[src/rtl/call_return_ctrl_if.sv]
// Request, PC-redirect and stack-port bundle between the control unit, call_return_ctrl and the word stack.
interface call_return_ctrl_if #(
  parameter int WORD_RANGE = 8,
  parameter int WORD_COUNT = 64,
  parameter int ADDR_WIDTH = 16
);
  localparam int DW = $clog2(WORD_COUNT + 1);

  logic                  Call;
  logic                  Ret;
  logic [ADDR_WIDTH-1:0] Ret_addr;
  logic [ADDR_WIDTH-1:0] Target_addr;
  logic [WORD_RANGE-1:0] Stk_data_out;
  logic                  Stk_full;
  logic                  Stk_empty;
  logic                  Stk_enable;
  logic                  Stk_push;
  logic                  Stk_pop;
  logic [WORD_RANGE-1:0] Stk_data_in;
  logic                  Busy;
  logic                  Pc_load;
  logic [ADDR_WIDTH-1:0] Next_pc;
  logic [DW-1:0]         Depth;
  logic                  Err_ovf;
  logic                  Err_unf;

  modport slave (
    input  Call, Ret, Ret_addr, Target_addr, Stk_data_out, Stk_full, Stk_empty,
    output Stk_enable, Stk_push, Stk_pop, Stk_data_in, Busy, Pc_load, Next_pc,
           Depth, Err_ovf, Err_unf
  );

  modport master (
    output Call, Ret, Ret_addr, Target_addr, Stk_data_out, Stk_full, Stk_empty,
    input  Stk_enable, Stk_push, Stk_pop, Stk_data_in, Busy, Pc_load, Next_pc,
           Depth, Err_ovf, Err_unf
  );
endinterface

[src/rtl/call_return_ctrl.sv]
// CALL/RET sequencer: spills a return address onto the word stack as NW words and
// restores it on return, redirecting the PC via a one-cycle Pc_load pulse.
module call_return_ctrl #(
  parameter int WORD_RANGE = 8,
  parameter int WORD_COUNT = 64,
  parameter int ADDR_WIDTH = 16
) (
  input logic              Clk,
  input logic              RstN,
  call_return_ctrl_if.slave bus
);
  localparam int NW = ADDR_WIDTH / WORD_RANGE;
  localparam int DW = $clog2(WORD_COUNT + 1);
  localparam int KW = (NW > 1) ? $clog2(NW) : 1;

  typedef enum logic [2:0] {S_IDLE, S_PUSH, S_POP, S_CAPT, S_DONE} state_t;

  state_t                r_state;
  logic [KW-1:0]         r_k;
  logic [ADDR_WIDTH-1:0] r_addr;
  logic [ADDR_WIDTH-1:0] r_tgt;
  logic [ADDR_WIDTH-1:0] r_next_pc;
  logic [WORD_RANGE-1:0] r_data_in;
  logic [DW-1:0]         r_depth;
  logic                  r_push, r_pop, r_busy, r_pc_load, r_err_ovf, r_err_unf;
  logic                  w_last;
  logic                  w_pop;

  assign w_last = (r_k == KW'(NW - 1));
  // A pop against an empty stack is suppressed in the same cycle; the FSM aborts on that edge.
  assign w_pop  = r_pop & ~bus.Stk_empty;

  assign bus.Stk_push    = r_push;
  assign bus.Stk_pop     = w_pop;
  assign bus.Stk_enable  = r_push | w_pop;
  assign bus.Stk_data_in = r_data_in;
  assign bus.Busy        = r_busy;
  assign bus.Pc_load     = r_pc_load;
  assign bus.Next_pc     = r_next_pc;
  assign bus.Depth       = r_depth;
  assign bus.Err_ovf     = r_err_ovf;
  assign bus.Err_unf     = r_err_unf;

  always_ff @(posedge Clk or negedge RstN) begin
    if (!RstN) begin
      r_state   <= S_IDLE;
      r_k       <= '0;
      r_addr    <= '0;
      r_tgt     <= '0;
      r_next_pc <= '0;
      r_data_in <= '0;
      r_depth   <= '0;
      r_push    <= 1'b0;
      r_pop     <= 1'b0;
      r_busy    <= 1'b0;
      r_pc_load <= 1'b0;
      r_err_ovf <= 1'b0;
      r_err_unf <= 1'b0;
    end else begin
      r_pc_load <= 1'b0;
      r_err_ovf <= 1'b0;
      r_err_unf <= 1'b0;
      case (r_state)
        S_IDLE: begin
          if (bus.Call) begin
            if ((int'(r_depth) + NW > WORD_COUNT) || bus.Stk_full) begin
              r_err_ovf <= 1'b1;
            end else begin
              r_state   <= S_PUSH;
              r_push    <= 1'b1;
              r_busy    <= 1'b1;
              r_k       <= '0;
              r_data_in <= bus.Ret_addr[WORD_RANGE-1:0];
              r_addr    <= bus.Ret_addr >> WORD_RANGE;
              r_tgt     <= bus.Target_addr;
            end
          end else if (bus.Ret) begin
            if ((int'(r_depth) < NW) || bus.Stk_empty) begin
              r_err_unf <= 1'b1;
            end else begin
              r_state <= S_POP;
              r_pop   <= 1'b1;
              r_busy  <= 1'b1;
              r_k     <= '0;
              r_addr  <= '0;
            end
          end
        end
        S_PUSH: begin
          r_depth <= r_depth + DW'(1);
          if (w_last) begin
            r_push    <= 1'b0;
            r_data_in <= '0;
            r_next_pc <= r_tgt;
            r_pc_load <= 1'b1;
            r_state   <= S_DONE;
          end else begin
            r_k       <= r_k + KW'(1);
            r_data_in <= r_addr[WORD_RANGE-1:0];
            r_addr    <= r_addr >> WORD_RANGE;
          end
        end
        S_POP: begin
          if (bus.Stk_empty) begin
            r_pop     <= 1'b0;
            r_busy    <= 1'b0;
            r_err_unf <= 1'b1;
            r_depth   <= '0;
            r_state   <= S_IDLE;
          end else begin
            r_depth <= r_depth - DW'(1);
            // Data_out lags its pop by one cycle, so each edge after the first captures the previous word.
            if (r_k != '0)
              r_addr <= (r_addr << WORD_RANGE) | ADDR_WIDTH'(bus.Stk_data_out);
            if (w_last) begin
              r_pop   <= 1'b0;
              r_state <= S_CAPT;
            end else begin
              r_k <= r_k + KW'(1);
            end
          end
        end
        S_CAPT: begin
          r_next_pc <= (r_addr << WORD_RANGE) | ADDR_WIDTH'(bus.Stk_data_out);
          r_pc_load <= 1'b1;
          r_state   <= S_DONE;
        end
        S_DONE: begin
          r_busy  <= 1'b0;
          r_state <= S_IDLE;
        end
        default: r_state <= S_IDLE;
      endcase
    end
  end
endmodule
[src/flat_wrapper.sv]
// flat-port wrapper written by rule: the top's interface ports become plain ports
module call_return_ctrl_flat 
#(
  parameter int WORD_RANGE = 8,
  parameter int WORD_COUNT = 64,
  parameter int ADDR_WIDTH = 16
)
  (Clk, RstN, bus_Call, bus_Ret, bus_Ret_addr, bus_Target_addr, bus_Stk_data_out, bus_Stk_full, bus_Stk_empty, bus_Stk_enable, bus_Stk_push, bus_Stk_pop, bus_Stk_data_in, bus_Busy, bus_Pc_load, bus_Next_pc, bus_Depth, bus_Err_ovf, bus_Err_unf);
  call_return_ctrl_if #(.WORD_RANGE(WORD_RANGE), .WORD_COUNT(WORD_COUNT), .ADDR_WIDTH(ADDR_WIDTH)) bus_i ();
  input logic Clk;
  input logic RstN;
  input wire logic [$bits(bus_i.Call)-1:0] bus_Call;
  input wire logic [$bits(bus_i.Ret)-1:0] bus_Ret;
  input wire logic [$bits(bus_i.Ret_addr)-1:0] bus_Ret_addr;
  input wire logic [$bits(bus_i.Target_addr)-1:0] bus_Target_addr;
  input wire logic [$bits(bus_i.Stk_data_out)-1:0] bus_Stk_data_out;
  input wire logic [$bits(bus_i.Stk_full)-1:0] bus_Stk_full;
  input wire logic [$bits(bus_i.Stk_empty)-1:0] bus_Stk_empty;
  output wire logic [$bits(bus_i.Stk_enable)-1:0] bus_Stk_enable;
  output wire logic [$bits(bus_i.Stk_push)-1:0] bus_Stk_push;
  output wire logic [$bits(bus_i.Stk_pop)-1:0] bus_Stk_pop;
  output wire logic [$bits(bus_i.Stk_data_in)-1:0] bus_Stk_data_in;
  output wire logic [$bits(bus_i.Busy)-1:0] bus_Busy;
  output wire logic [$bits(bus_i.Pc_load)-1:0] bus_Pc_load;
  output wire logic [$bits(bus_i.Next_pc)-1:0] bus_Next_pc;
  output wire logic [$bits(bus_i.Depth)-1:0] bus_Depth;
  output wire logic [$bits(bus_i.Err_ovf)-1:0] bus_Err_ovf;
  output wire logic [$bits(bus_i.Err_unf)-1:0] bus_Err_unf;
  assign bus_i.Call = bus_Call;
  assign bus_i.Ret = bus_Ret;
  assign bus_i.Ret_addr = bus_Ret_addr;
  assign bus_i.Target_addr = bus_Target_addr;
  assign bus_i.Stk_data_out = bus_Stk_data_out;
  assign bus_i.Stk_full = bus_Stk_full;
  assign bus_i.Stk_empty = bus_Stk_empty;
  assign bus_Stk_enable = bus_i.Stk_enable;
  assign bus_Stk_push = bus_i.Stk_push;
  assign bus_Stk_pop = bus_i.Stk_pop;
  assign bus_Stk_data_in = bus_i.Stk_data_in;
  assign bus_Busy = bus_i.Busy;
  assign bus_Pc_load = bus_i.Pc_load;
  assign bus_Next_pc = bus_i.Next_pc;
  assign bus_Depth = bus_i.Depth;
  assign bus_Err_ovf = bus_i.Err_ovf;
  assign bus_Err_unf = bus_i.Err_unf;
  call_return_ctrl #(.WORD_RANGE(WORD_RANGE), .WORD_COUNT(WORD_COUNT), .ADDR_WIDTH(ADDR_WIDTH)) u_core (.Clk(Clk), .RstN(RstN), .bus(bus_i));
endmodule
[config.mk]
export PLATFORM = asap7
export DESIGN_NAME = call_return_ctrl_flat
export DESIGN_NICKNAME = d
export VERILOG_FILES = /design/src/rtl/call_return_ctrl_if.sv /design/src/rtl/call_return_ctrl.sv /design/src/flat_wrapper.sv
export SDC_FILE = /design/constraint.sdc
export NUM_CORES = 1
export LEC_CHECK = 0
export BUFFER_PORTS_ARGS = -buffer_cell BUFx2_ASAP7_75t_R
export CAP_MARGIN = 10
export CELL_PAD_IN_SITES_DETAIL_PLACEMENT = 1
export CELL_PAD_IN_SITES_GLOBAL_PLACEMENT = 1
export CORE_UTILIZATION = 46
export CORNER = TC
export CTS_BUF_LIST = BUFx8_ASAP7_75t_R
export CTS_CLUSTER_SIZE = 16
export DETAILED_ROUTE_END_ITERATION = 8
export PLACE_DENSITY = 0.91
export SLEW_MARGIN = 10
export SYNTH_ARGS = -nofsm -noshare
export SYNTH_HDL_FRONTEND = slang
export SYNTH_SLANG_ARGS = --single-unit
[constraint.sdc]
# times in ps, capacitances in fF
create_clock -name Clk -period 370 [get_ports Clk]
set_input_delay 37 -clock Clk [delete_from_list [all_inputs] [get_ports Clk]]
set_output_delay 37 -clock Clk [all_outputs]
set_load 3 [all_outputs]
### Word level (Yosys, flattened, before mapping)

Cells that the tools add are included.

| cells by class | value |
|---|---|
| add/sub/neg operators | 4 |
| $lt $le $gt $ge | 2 |
| equality and inequality tests | 18 |
| mux-type cells | 53 |
| bitwise operators | 5 |
| reduce and logical (&&, ||, !) cells | 18 |

Operators with widths:

| cell | number |
|---|---|
| 2-to-1 mux 16 bit | 8 |
| case mux 16 bit (3 select lines) | 1 |
| > comparator 32 x 8 -> 1 bit (second input constant) | 1 |
| case mux 16 bit (2 select lines) | 1 |
| 2-to-1 mux 8 bit | 3 |
| 2-to-1 mux 1 bit | 23 |
| 2-to-1 mux 3 bit | 7 |
| AND reduction 5 bit | 4 |
| inequality test 2 bit (second input constant) | 8 |
| OR 16 x 8 -> 16 bit | 1 |
| case mux 8 bit (2 select lines) | 1 |
| case mux 7 bit (2 select lines) | 1 |
| case mux 3 bit (4 select lines) | 1 |
| inequality test 3 bit (second input constant) | 3 |
| adder 7 x 2 -> 8 bit (second input constant) | 1 |
| case mux 1 bit (2 select lines) | 4 |
| nonzero test 2 bit | 4 |
| adder 7 x 1 -> 7 bit (second input constant) | 1 |
| < comparator 7 x 2 -> 1 bit (second input constant) | 1 |
| 2-to-1 mux 7 bit | 1 |
| AND reduction 7 bit | 1 |
| subtractor 7 x 1 -> 7 bit (second input constant) | 1 |
| == test 3 x 2 -> 1 bit (second input constant) | 2 |
| case mux 1 bit (3 select lines) | 2 |
| 14 further kinds | 19 |

| word-level totals | value |
|---|---|
| register bits after elaboration | 73 |
| input port bits | 46 |
| output and inout bits | 38 |
| word-level logic and storage cells | 113 |

### Logic depth before layout (Yosys ltp)

Gate-level depths: netlist of the first run.

| depth | value |
|---|---|
| depth after elaboration | 6 |
| gate-level depth with buffers | 9 |
| mapped depth without buffers | 6 |

### Least setup slack after synthesis of the first run

Ideal clock, no wire load.

| timing | value |
|---|---|
| kind | register -> register |
| start point | register u_core.r_state[0] |
| end point | register u_core.r_addr[13] |
| setup time | 23.5 ps |
| arrival | 269.4 ps |
| data required time | 346.5 ps |
| slack | 77.0 ps |
| cell stages (with the launch flop) | 7 |
| path buffers | 1 |
| period minus slack after synthesis | 293.0 ps |
| path through | DFFASRHQNx1 -> INVx2 -> AND4x2 -> AOI221x1 -> BUFx6f -> OA211x2 -> AOI21x1 |

| between the ends | value |
|---|---|
| longest elaborated chain between the ends | 3 |
| elaborated cells between the ends (all ways) | 12 |
| those cells by class | 8 x eq/ne; 1 x mux; 3 x reduce/logical |

RTL lines:

| item | line | text |
|---|---|---|
| from (decl) | call_return_ctrl.sv:18 | `state_t r_state;` |
| from (signal assigned) | call_return_ctrl.sv:46 | `r_state <= S_IDLE;` |
| from (signal assigned) | call_return_ctrl.sv:69 | `r_state <= S_PUSH;` |
| from (signal assigned) | call_return_ctrl.sv:81 | `r_state <= S_POP;` |
| == test 3 x 2 -> 1 bit, or another cell as far along | call_return_ctrl.sv:63 | `case (r_state)` |
| inequality test 2 x 1 -> 1 bit (no line), or another cell as far along | - |  |
| AND reduction 7 bit (no line) | - |  |
| to (signal assigned) | call_return_ctrl.sv:74 | `r_addr <= bus.Ret_addr >> WORD_RANGE;` |
| to (signal assigned) | call_return_ctrl.sv:100 | `r_addr <= r_addr >> WORD_RANGE;` |
| to (signal assigned) | call_return_ctrl.sv:114 | `r_addr <= (r_addr << WORD_RANGE) \| ADDR_WIDTH'(bus.Stk_data_out);` |
| to (decl) | call_return_ctrl.sv:20 | `logic [ADDR_WIDTH-1:0] r_addr;` |

Parallel ways exist; a longest one is shown, timed or not.
A chain may end at the register's enable or synchronous reset.

### Worst setup path after layout of the first run

| timing | value |
|---|---|
| start point | register u_core.r_state[1] |
| end point | register u_core.r_addr[2] |

Same word-level chain as after synthesis.

==> metrics.md, run 1 <==
| Metric | Value |
|---|---|
| Clock buffer count from CTS | `9` |
| Cell Rows | `41` |
| Crit Path Class | `flop to flop` |
| Antenna Diode Count | `0` |
| Via/cell ratio | `a little under 7` |
| Gate count after technology mapping | `about 400` |
| Full die area | `between 150 and 200 sq um` |
| Sequential area share after synthesis | `0.4771` |
| Min Tclk post-route | `336.2 ps` |
| Die W | `13.23 um` |
| Distinct cells, synth | `38` |
| Multi-input gate area | `~24 sq um` |
| Critical Path AT | `~370 ps` |
| Fillers | `between 900 and 1000` |
| VDD IR max | `7.514 mV` |
| Final #Nets | `between 600 and 700` |
| Vias in the first global route | `approximately 4200` |
| Total grt overflow | `0` |
| Storage cell area | `27.67 sq um` |
| Crit path capture type | `flop` |
| Max frequency | `roughly 3000 MHz` |
| Syn Area/Cell | `approximately 0.14 sq um` |
| Hold Crit Class | `primary input to flop` |
| Pre-antenna DRT Iters | `3` |
| Max_cap viols | `0` |
| Htree depth | `3` |
| GR Util All Layers | `0.09229` |
| CTS Buffer Depth | `2` |
| WP data required | `405 ps` |
| Root Driver | `BUFx8` |
| Clk pin slew, worst setup/hold paths | `about 16 ps` |
| Initial drt markers | `~130` |
| Post-Route WL | `~1.3 mm` |
| Wire per inst | `~2 um` |
| First-pass GRT wire length | `2.099 mm` |
| Final ANT Viol Nets | `0` |
| Fin. max-slew vios | `0` |
| Vias | `4400` |
| Core Box Area | `around 120 sq um` |
| Die Height | `between 10 and 15 um` |
| PD cells | `around 21000 mW/mm^2` |
| Final Setup Violations | `0` |
| P_leak | `~0.047 uW` |
| Slew HR | `0.5688` |
| DRC violations left | `0` |
| Final period util | `0.9087` |
| Largest net degree at the start of global routing | `74` |
| Worst-Margin Slew | `~140 ps` |
| Synthesis-to-layout area growth | `21.85%` |
| Post-CTS Setup Inserts | `0` |
| Clock Sinks | `73` |
| Yosys warns | `1` |
| Post-DP HPWL | `a little under 1 mm` |
| Total power | `approximately 1400 uW` |
| Unrepaired setup endpoints after global routing | `false` |
| Setup TNS | `0 ps` |
| Fin cells | `roughly 650` |
| Status | `finished clean` |
| Share of layout cells above drive strength 1 | `0.3217` |
| Yosys reg bits | `73` |
| IO buf count | `83` |
| Skew final | `3.585 ps` |
| CTS tree | `built` |
| Worst-skew pair later-pin latency | `about 54 ps` |
| Gpl congestion | `around 0.56` |
| Mapped Area | `approximately 58 sq um` |
| Crit Path Max Fanout | `17` |
| CP Launch Type | `flop` |
| Dpl cells | `~630` |
| Initial Util | `0.4687` |
| I/O Pins | `84` |
| Final hold vios | `0` |
[sequential cells by signal, summed over array words and instances (netlist names), 3 cells and up]
register	flops
u_core.bus.Depth	7
u_core.bus.Next_pc	16
u_core.bus.Stk_data_in	8
u_core.r_addr	16
u_core.r_state	3
u_core.r_tgt	16
[power breakdown]
group	leakage, uW	total, uW	internal, uW	switching [uW]
logic	0.0320	791	361	430
registers	0.0125	473	393	79.8
clock network	0.00285	186	98.0	87.7
[through the flow]
| step | area [sq um] | utilization | setup WS, ps | hold slack, ps |
|---|---|---|---|---|
| floorplan | 61.15 | - | 77.02 | 15.84 |
| global placement | 68.12 | 0.5505 | 54.29 | 56.92 |
| detailed placement | 68.12 | 0.5505 | 43.48 | 57.46 |
| CTS | 70.30 | 0.5682 | 40.14 | 1.196 |
| global route | 70.67 | 0.5711 | 20.48 | 0.04620 |
| finish | 70.67 | 0.5711 | 33.76 | 2.404 |
[critical path: stages, from the launching register on]
cell,delay [ps]
DFFASRHQNx1,90
INVx3,29
OR3x2,45
AOI221x1,31
BUFx3,38
NAND2x2,44
OA21x2,37
[layout by cell type, fill, tap and decap left out, types with 2 or more instances in the layout]
cell         Yosys  routed
AND2x4           3       3
AND2x2           3       3
BUFx2           13      88
NOR2x1          12      12
OA21x2          15      15
AO222x2          9       9
DFFASRHQNx1     73      73
AND4x1           2       2
BUFx8            0      10
OR3x1            7       7
NAND2x2          2       2
OAI21x1          4       4
OA211x2         27      27
AO21x1          60      60
TIEHIx1          1      73
INVx1           69      72
INVx5            0       3
AOI21x1         18      18
NAND2x1         23      23
AO32x1           3       3
AO221x1          3       3
BUFx3            4      12
AND3x1          32      32
INVx3            2       2
OR2x2            2       2
[kinds of logic after synthesis]
| group | after synthesis | share of synthesized area |
|---|---|---|
| AND/OR/NAND/NOR | 91 | 0.1461 |
| flip-flops | 73 | 0.4771 |
| other | 1 | 0.0007541 |
| buffers and inverters | 99 | 0.1016 |
| XOR/XNOR | 1 | 0.002765 |
| AO/OA/AOI/OAI | 145 | 0.2717 |
[synthesized netlist by cell type]
| master | number | area share |
|---|---|---|
| OA22x2 | 1 | 0.0025 |
| AND2x4 | 3 | 0.0075 |
| OA21x2 | 15 | 0.026 |
| INVx3 | 2 | 0.0025 |
| OR2x2 | 2 | 0.0030 |
| BUFx3 | 4 | 0.0060 |
| AND4x2 | 1 | 0.0020 |
| AO22x1 | 1 | 0.0023 |
| OR3x2 | 1 | 0.0018 |
| AO221x1 | 3 | 0.0075 |
| BUFx4f | 3 | 0.0060 |
| TIEHIx1 | 1 | 0.00075 |
| AOI22x1 | 1 | 0.0025 |
| AOI221x1 | 1 | 0.0035 |
| BUFx2 | 13 | 0.016 |
| NAND2x1 | 23 | 0.035 |
| OA211x2 | 27 | 0.054 |
| OAI21x1 | 4 | 0.0080 |
| AOI21x1 | 18 | 0.036 |
| AO32x1 | 3 | 0.0060 |
| NAND2x2 | 2 | 0.0050 |
| OR3x1 | 7 | 0.011 |
| AND4x1 | 2 | 0.0035 |
| AO21x2 | 1 | 0.0018 |
| NOR2x2 | 1 | 0.0025 |
| AND2x2 | 3 | 0.0045 |
| DFFASRHQNx1 | 73 | 0.48 |
| AOI211x1 | 1 | 0.0030 |
| INVx1 | 69 | 0.052 |
| NOR2x1 | 12 | 0.018 |
| BUFx6f | 7 | 0.018 |
| AO222x2 | 9 | 0.027 |
| AO21x1 | 60 | 0.090 |
| AND3x1 | 32 | 0.048 |
| OR4x1 | 1 | 0.0018 |
| XNOR2x2 | 1 | 0.0028 |
| NAND3x1 | 1 | 0.0028 |
| INVx2 | 1 | 0.0010 |
[cell type report]
class,instances,share of cell area
well taps,82,0.03384
repair buffers,101,0.1077
inverters,72,0.04560
clock buffers,10,0.02476
clock inverters,6,0.006189
multi-input cells,237,0.3452
tie cells,73,0.04518
flip-flops and latches,73,0.3916
[final timing paths]
kind,startpoint,end,slack [ps],depth (start not counted)
setup / recovery,u_core.r_state[1],u_core.r_addr[2],34,6
hold / removal,bus_Target_addr[1],u_core.r_tgt[1],2,2
setup reg to reg,u_core.r_state[1],u_core.r_addr[2],34,6
hold reg to reg,u_core.bus.Busy,u_core.bus.Busy,57,1
max in group asynchronous,RstN,u_core.bus.Err_unf,316,2
min in group asynchronous,RstN,u_core.r_tgt[6],6,2
[layer usage]
| metal | vias up | global-route usage | wire, um |
|---|---|---|---|
| M7 | - | 0 | 0 |
| M6 | 0 | 0 | 0 |
| M5 | 0 | 0.03846 | 61 |
| M4 | 66 | 0.02519 | 109 |
| M3 | 266 | 0.1812 | 644 |
| M2 | 2428 | 0.2112 | 496 |
| M1 | 1640 | - | - |
[repair_timing]
| item | 4_1_cts | 5_1_grt |
|---|---|---|
| hold endpoints to repair | 0 | 5 |
| hold buffers | 0 | 5 |
| gates resized for setup | 0 | 0 |
No activity file was read; power rests on OpenSTA's default activity.
==> run 2: changes to the inputs <==
CORE_UTILIZATION = 50   (was 46)
PLACE_DENSITY = 0.95   (was 0.91)
clock period = 420 ps   (was 370 ps; I/O delays follow)
==> run 2 against run 1 <==
Net effect: die area down 6.8%; largest cell class unchanged; global-route usage up 0.77 points; combinational power down 14%; critical endpoint is now u_core.r_addr[7]; worst setup slack worse by 17 ps; sequential power down 10%.
==> metrics.md, run 2 (synthesis results as in run 1) <==
| Metric | Value |
|---|---|
| Final Setup Violations | `0` |
| M3 wire length | `between 600 and 700 um` |
| Total power | `~1300 uW` |
| Post-Place Setup Slack | `33.21 ps` |
| CTS tree | `built` |
| Setup TNS | `0 ps` |
| P_leak | `between 0.04 and 0.05 uW` |
| First-pass GRT wire length | `roughly 2.1 mm` |
| Total grt overflow | `0` |
| Synthesis-to-layout area growth | `19.46%` |
| Cell Int Power | `733.1 uW` |
| Wire per inst | `~2.1 um` |
| Die Height | `between 10 and 15 um` |
| Most common cell after layout, fill and taps aside | `BUFx2` |
| Vias | `approximately 4400` |
| Final period util | `0.9600` |
| Unrepaired setup endpoints after global routing | `false` |
| Slew HR | `0.4133` |
| Htree depth | `3` |
| Post-DP HPWL | `~940 um` |
| Final #Nets | `approximately 600` |
| Crit Path Max Fanout | `16` |
| Sw Share | `0.4154` |
| CP Launch Type | `flop` |
| M2 WL | `about 480 um` |
| Max frequency | `between 2000 and 2500 MHz` |
| Combinational Power Share | `0.542` |
| Switching power | `around 520 uW` |
| Worst path cell trace | `INVx3 > OR3x2 > AOI221x1 > NAND2x2 > OA21x2` |
| Initial Util | `0.5151` |
| Worst-skew pair later-pin latency | `53 ps` |
| Largest net degree at the start of global routing | `74` |
| Clk pin slew, worst setup/hold paths | `roughly 17 ps` |
| Clock buffer count from CTS | `9` |
| Core Box Area | `112.6 sq um` |
| Post-Route WL | `between 1 and 1.5 mm` |
| Antenna Diode Count | `0` |
| Gpl congestion | `around 0.54` |
| Clock group share of total power | `0.119` |
| Cell Rows | `39` |
| Hold buffers post-CTS | `0` |
| I/O Pins | `between 80 and 90` |
| Final ANT Viol Nets | `0` |
| Die W | `around 13 um` |
| Share of layout cells above drive strength 1 | `0.3065` |
| Min Tclk post-route | `around 400 ps` |
| Fin. max-slew vios | `0` |
| Critical Path AT | `approximately 440 ps` |
| Clock Sinks | `73` |
| M4 wire length | `approximately 150 um` |
| Resized cells post-CTS | `0` |
| Max incr delay on CP | `just over 90 ps` |
| IO buf count | `between 80 and 90` |
| Top Family by Delay on Critical Path | `compound AO/OA/AOI/OAI gates` |
| WP data required | `approximately 450 ps` |
| GR Util All Layers | `0.1000` |
| Worst setup startpoint | `u_core.r_state[1]` |
| Skew final | `roughly 3.2 ps` |
| Final hold vios | `0` |
| Full die area | `approximately 160 sq um` |
| Hold Crit Class | `primary input to async pin` |
| Initial drt markers | `~120` |
| Status | `finished clean` |
| CTS Buffer Depth | `2` |
| PD cells | `around 18000 mW/mm^2` |
| CP Buf/Inv Count | `1` |
| DRC violations left | `0` |
| Root Driver | `BUFx8` |
| Via/cell ratio | `a little under 7` |
| Reg-to-reg startpoint | `u_core.r_state[1]` |
| Setup WS post-layout | `roughly 17 ps` |
| VDD IR max | `6.786 mV` |
| Crit Path Class | `flop to flop` |
| Worst-Margin Slew | `roughly 190 ps` |
| Pre-antenna DRT Iters | `4` |
| Critical-path top delay cell | `DFFASRHQNx1` |
| Max_cap viols | `0` |
| Vias in the first global route | `around 4200` |
| Post-CTS Setup Inserts | `0` |
| Most frequent cells in the layout | `83 x BUFx2, 73 x DFFASRHQNx1, 73 x TIEHIx1` |
| Sequential Power Share | `0.339` |
| Crit path capture type | `flop` |
-- run 2: cell count changes in the layout (fill, tap and decap cells not counted), sizes merged --
cell	previous run	this run
BUF	111	98
INV	78	77
-- run 2: worst paths after layout --
path                                         end  slack, ps  cells past startpoint
worst max-delay path            u_core.r_addr[7]         17                      5
worst min register to register   u_core.bus.Busy         58                      1
worst max register to register  u_core.r_addr[7]         17                      5
max in group asynchronous        u_core.r_tgt[8]        350                      2
worst min-delay path             u_core.r_tgt[0]          3                      2
min in group Clk                 u_core.r_tgt[0]          9                      2
-- run 2: area by class of cell --
cell class,instances,area [sq um]
clock buffer,9,1.575
clock inverter,5,0.3208
fill,859,43.30
inverter,72,3.222
multi-input combinational,237,24.39
sequential,73,27.67
tap,78,2.274
tie,73,3.193
timing repair buffer,89,6.634
-- run 2: per-layer routing --
| layer | up-vias | share of wire | global-route usage |
|---|---|---|---|
| M7 | - | 0 | 0 |
| M1 | 1614 | - | - |
| M6 | 0 | 0 | 0 |
| M5 | 0 | 0.044 | 0.03863 |
| M2 | 2383 | 0.36 | 0.2317 |
| M3 | 336 | 0.49 | 0.1990 |
| M4 | 62 | 0.11 | 0.02308 |
-- run 2: power groups by stage --
stage                     Sequential (uW)  Combinational, uW  Clock (uW)
after global routing                  431                710         156
after floorplan                       409                602           0
after detailed placement              428                675           0
after global placement                425                657           0
after CTS                             424                679         150
final                                 425                679         150
-- run 2: metrics by stage --
stage	instance area, sq um	hold slack, ps	util	cells
4_1_cts	69.28	8.272	0.6154	636
2_1_floorplan	61.15	20.84	-	482
3_3_place_gp	67.39	57.64	0.5986	622
6_report	69.28	3.269	0.6154	636
5_1_grt	69.28	7.059	0.6154	636
3_5_place_dp	67.39	57.94	0.5986	622
==> run 3: changes to the inputs <==
ABC_CLOCK_PERIOD_IN_PS = 420   (was not set)
RECOVER_POWER = 25   (was not set)
==> run 3 against run 2 <==
Net effect: worst setup slack about the same; cell area down 0.11%; global-route usage unchanged; clock power about the same; first-iteration DRC count unchanged; power about the same; count of clock-buffer cells in the layout unchanged; the run now ends with max-slew violations unresolved; die area unchanged.
==> metrics.md, run 3 (synthesis results as in run 1) <==
| Metric | Value |
|---|---|
| Initial drt markers | `118` |
| Crit Path Class | `flop to flop` |
| PD cells | `roughly 18000 mW/mm^2` |
| Pre-antenna DRT Iters | `4` |
| Final Setup Violations | `0` |
| IO buf count | `83` |
| Setup TNS | `0 ps` |
| Clk pin slew, worst setup/hold paths | `around 17 ps` |
| M4 wire length | `around 150 um` |
| Clock Sinks | `73` |
| Final hold vios | `0` |
| Hold buffers post-CTS | `0` |
| DRC violations left | `0` |
| Max frequency | `approximately 2500 MHz` |
| Wire per inst | `~2.1 um` |
| P_leak | `0.04556 uW` |
| Final ANT Viol Nets | `0` |
| Die Height | `roughly 13 um` |
| Largest net degree at the start of global routing | `74` |
| Total grt overflow | `0` |
| Worst-Margin Slew | `358.4 ps` |
| Fin Hold WS | `roughly 9 ps` |
| Skew final | `about 3.2 ps` |
| Most frequent cells in the layout | `84 x BUFx2, 73 x DFFASRHQNx1, 73 x TIEHIx1` |
| Initial Util | `0.5151` |
| Hold Crit Class | `primary input to flop` |
| Die W | `roughly 13 um` |
| Total power | `around 1300 uW` |
| Synthesis-to-layout area growth | `19.33%` |
| Resized cells post-CTS | `0` |
| Final #Nets | `roughly 600` |
| Gpl congestion | `~0.54` |
| CTS Buffer Depth | `2` |
| Crit Path Max Fanout | `16` |
| Root Driver | `BUFx8` |
| Core Box Area | `between 100 and 150 sq um` |
| Htree depth | `3` |
| Critical Path AT | `438 ps` |
| Worst-skew pair later-pin latency | `roughly 53 ps` |
| Slew HR | `-0.1201` |
| Final period util | `0.9600` |
| Uppermost layer routed | `M5` |
| VDD IR max | `about 6.8 mV` |
| Antenna Diode Count | `0` |
| Full die area | `about 160 sq um` |
| Vias in the first global route | `approximately 4200` |
| Clock buffer count from CTS | `9` |
| Vias | `4395` |
| Unrepaired setup endpoints after global routing | `false` |
| M2 WL | `approximately 480 um` |
| CP Launch Type | `flop` |
| GR Util All Layers | `0.1000` |
| Failing checks | `max-slew violations` |
| Fillers | `860` |
| End-of-flow core utilization | `0.6147` |
| Crit path capture type | `flop` |
| Fin. max-slew vios | `74` |
| First-pass GRT wire length | `~2.1 mm` |
| Post-CTS Setup Inserts | `0` |
| Status | `finished, violations left` |
| Dpl cells | `622` |
| I/O Pins | `84` |
| Share of layout cells above drive strength 1 | `0.3065` |
| WP data required | `455 ps` |
| M3 wire length | `~650 um` |
| Min Tclk post-route | `403.2 ps` |
| Max_cap viols | `0` |
| Via/cell ratio | `between 6 and 7` |
| Cell Rows | `39` |
| CTS tree | `built` |
| Fin cells | `636` |
| Most common cell after layout, fill and taps aside | `BUFx2` |
| Post-DP HPWL | `approximately 940 um` |
| Post-Route WL | `between 1 and 1.5 mm` |
## run 3: cell count changes in the layout (fill, tap and decap cells not counted)
cell    delta
BUFx6f     -1
BUFx2      +1
## run 3: path summary, 6_finish.rpt
kind	start	end	slack, ps	depth (start not counted)
max	u_core.r_state[1]	u_core.r_addr[7]	17	5
min	bus_Target_addr[0]	u_core.r_tgt[0]	9	2
max reg2reg	u_core.r_state[1]	u_core.r_addr[7]	17	5
min reg2reg	u_core.bus.Busy	u_core.bus.Busy	58	1
max in group asynchronous	RstN	u_core.r_tgt[8]	270	2
min in group asynchronous	RstN	u_core.r_tgt[0]	58	2
## run 3: worst max-delay path: stages (launching register included)
cell and delay [ps]:
DFFASRHQNx1 90, INVx3 30, OR3x2 43, AOI221x1 90, NAND2x2 84, OA21x2 40
## run 3: where the power goes
group          leakage, uW  switching, uW  internal (uW)
Sequential          0.0125           78.6            347
Clock              0.00246           73.1           76.4
Combinational       0.0306            369            310
## run 3: through the flow
stage / setup WS (ps) / cell area, sq um
5_1_grt: 5.483 / 69.21
4_1_cts: 26.70 / 69.28
2_1_floorplan: 127.0 / 61.15
6_report: 16.79 / 69.21
3_5_place_dp: 33.21 / 67.39
3_3_place_gp: 48.22 / 67.39
## run 3: metal layers
layer  up-vias  track usage
M1        1614            -
M2        2383       0.2317
M3         336       0.1990
M4          62      0.02308
M5           0      0.03863
M6           0            0
M7           -            0
## run 3: final cells by class
type,instances,area (sq um),share of cell area
clock buffer,9,1.575,0.02275
clock inverter,5,0.3208,0.004635
sequential,73,27.67,0.3998
tap,78,2.274,0.03286
tie,73,3.193,0.04613
inverter,72,3.222,0.04656
timing repair buffer,89,6.561,0.09480
multi-input combinational,237,24.39,0.3524
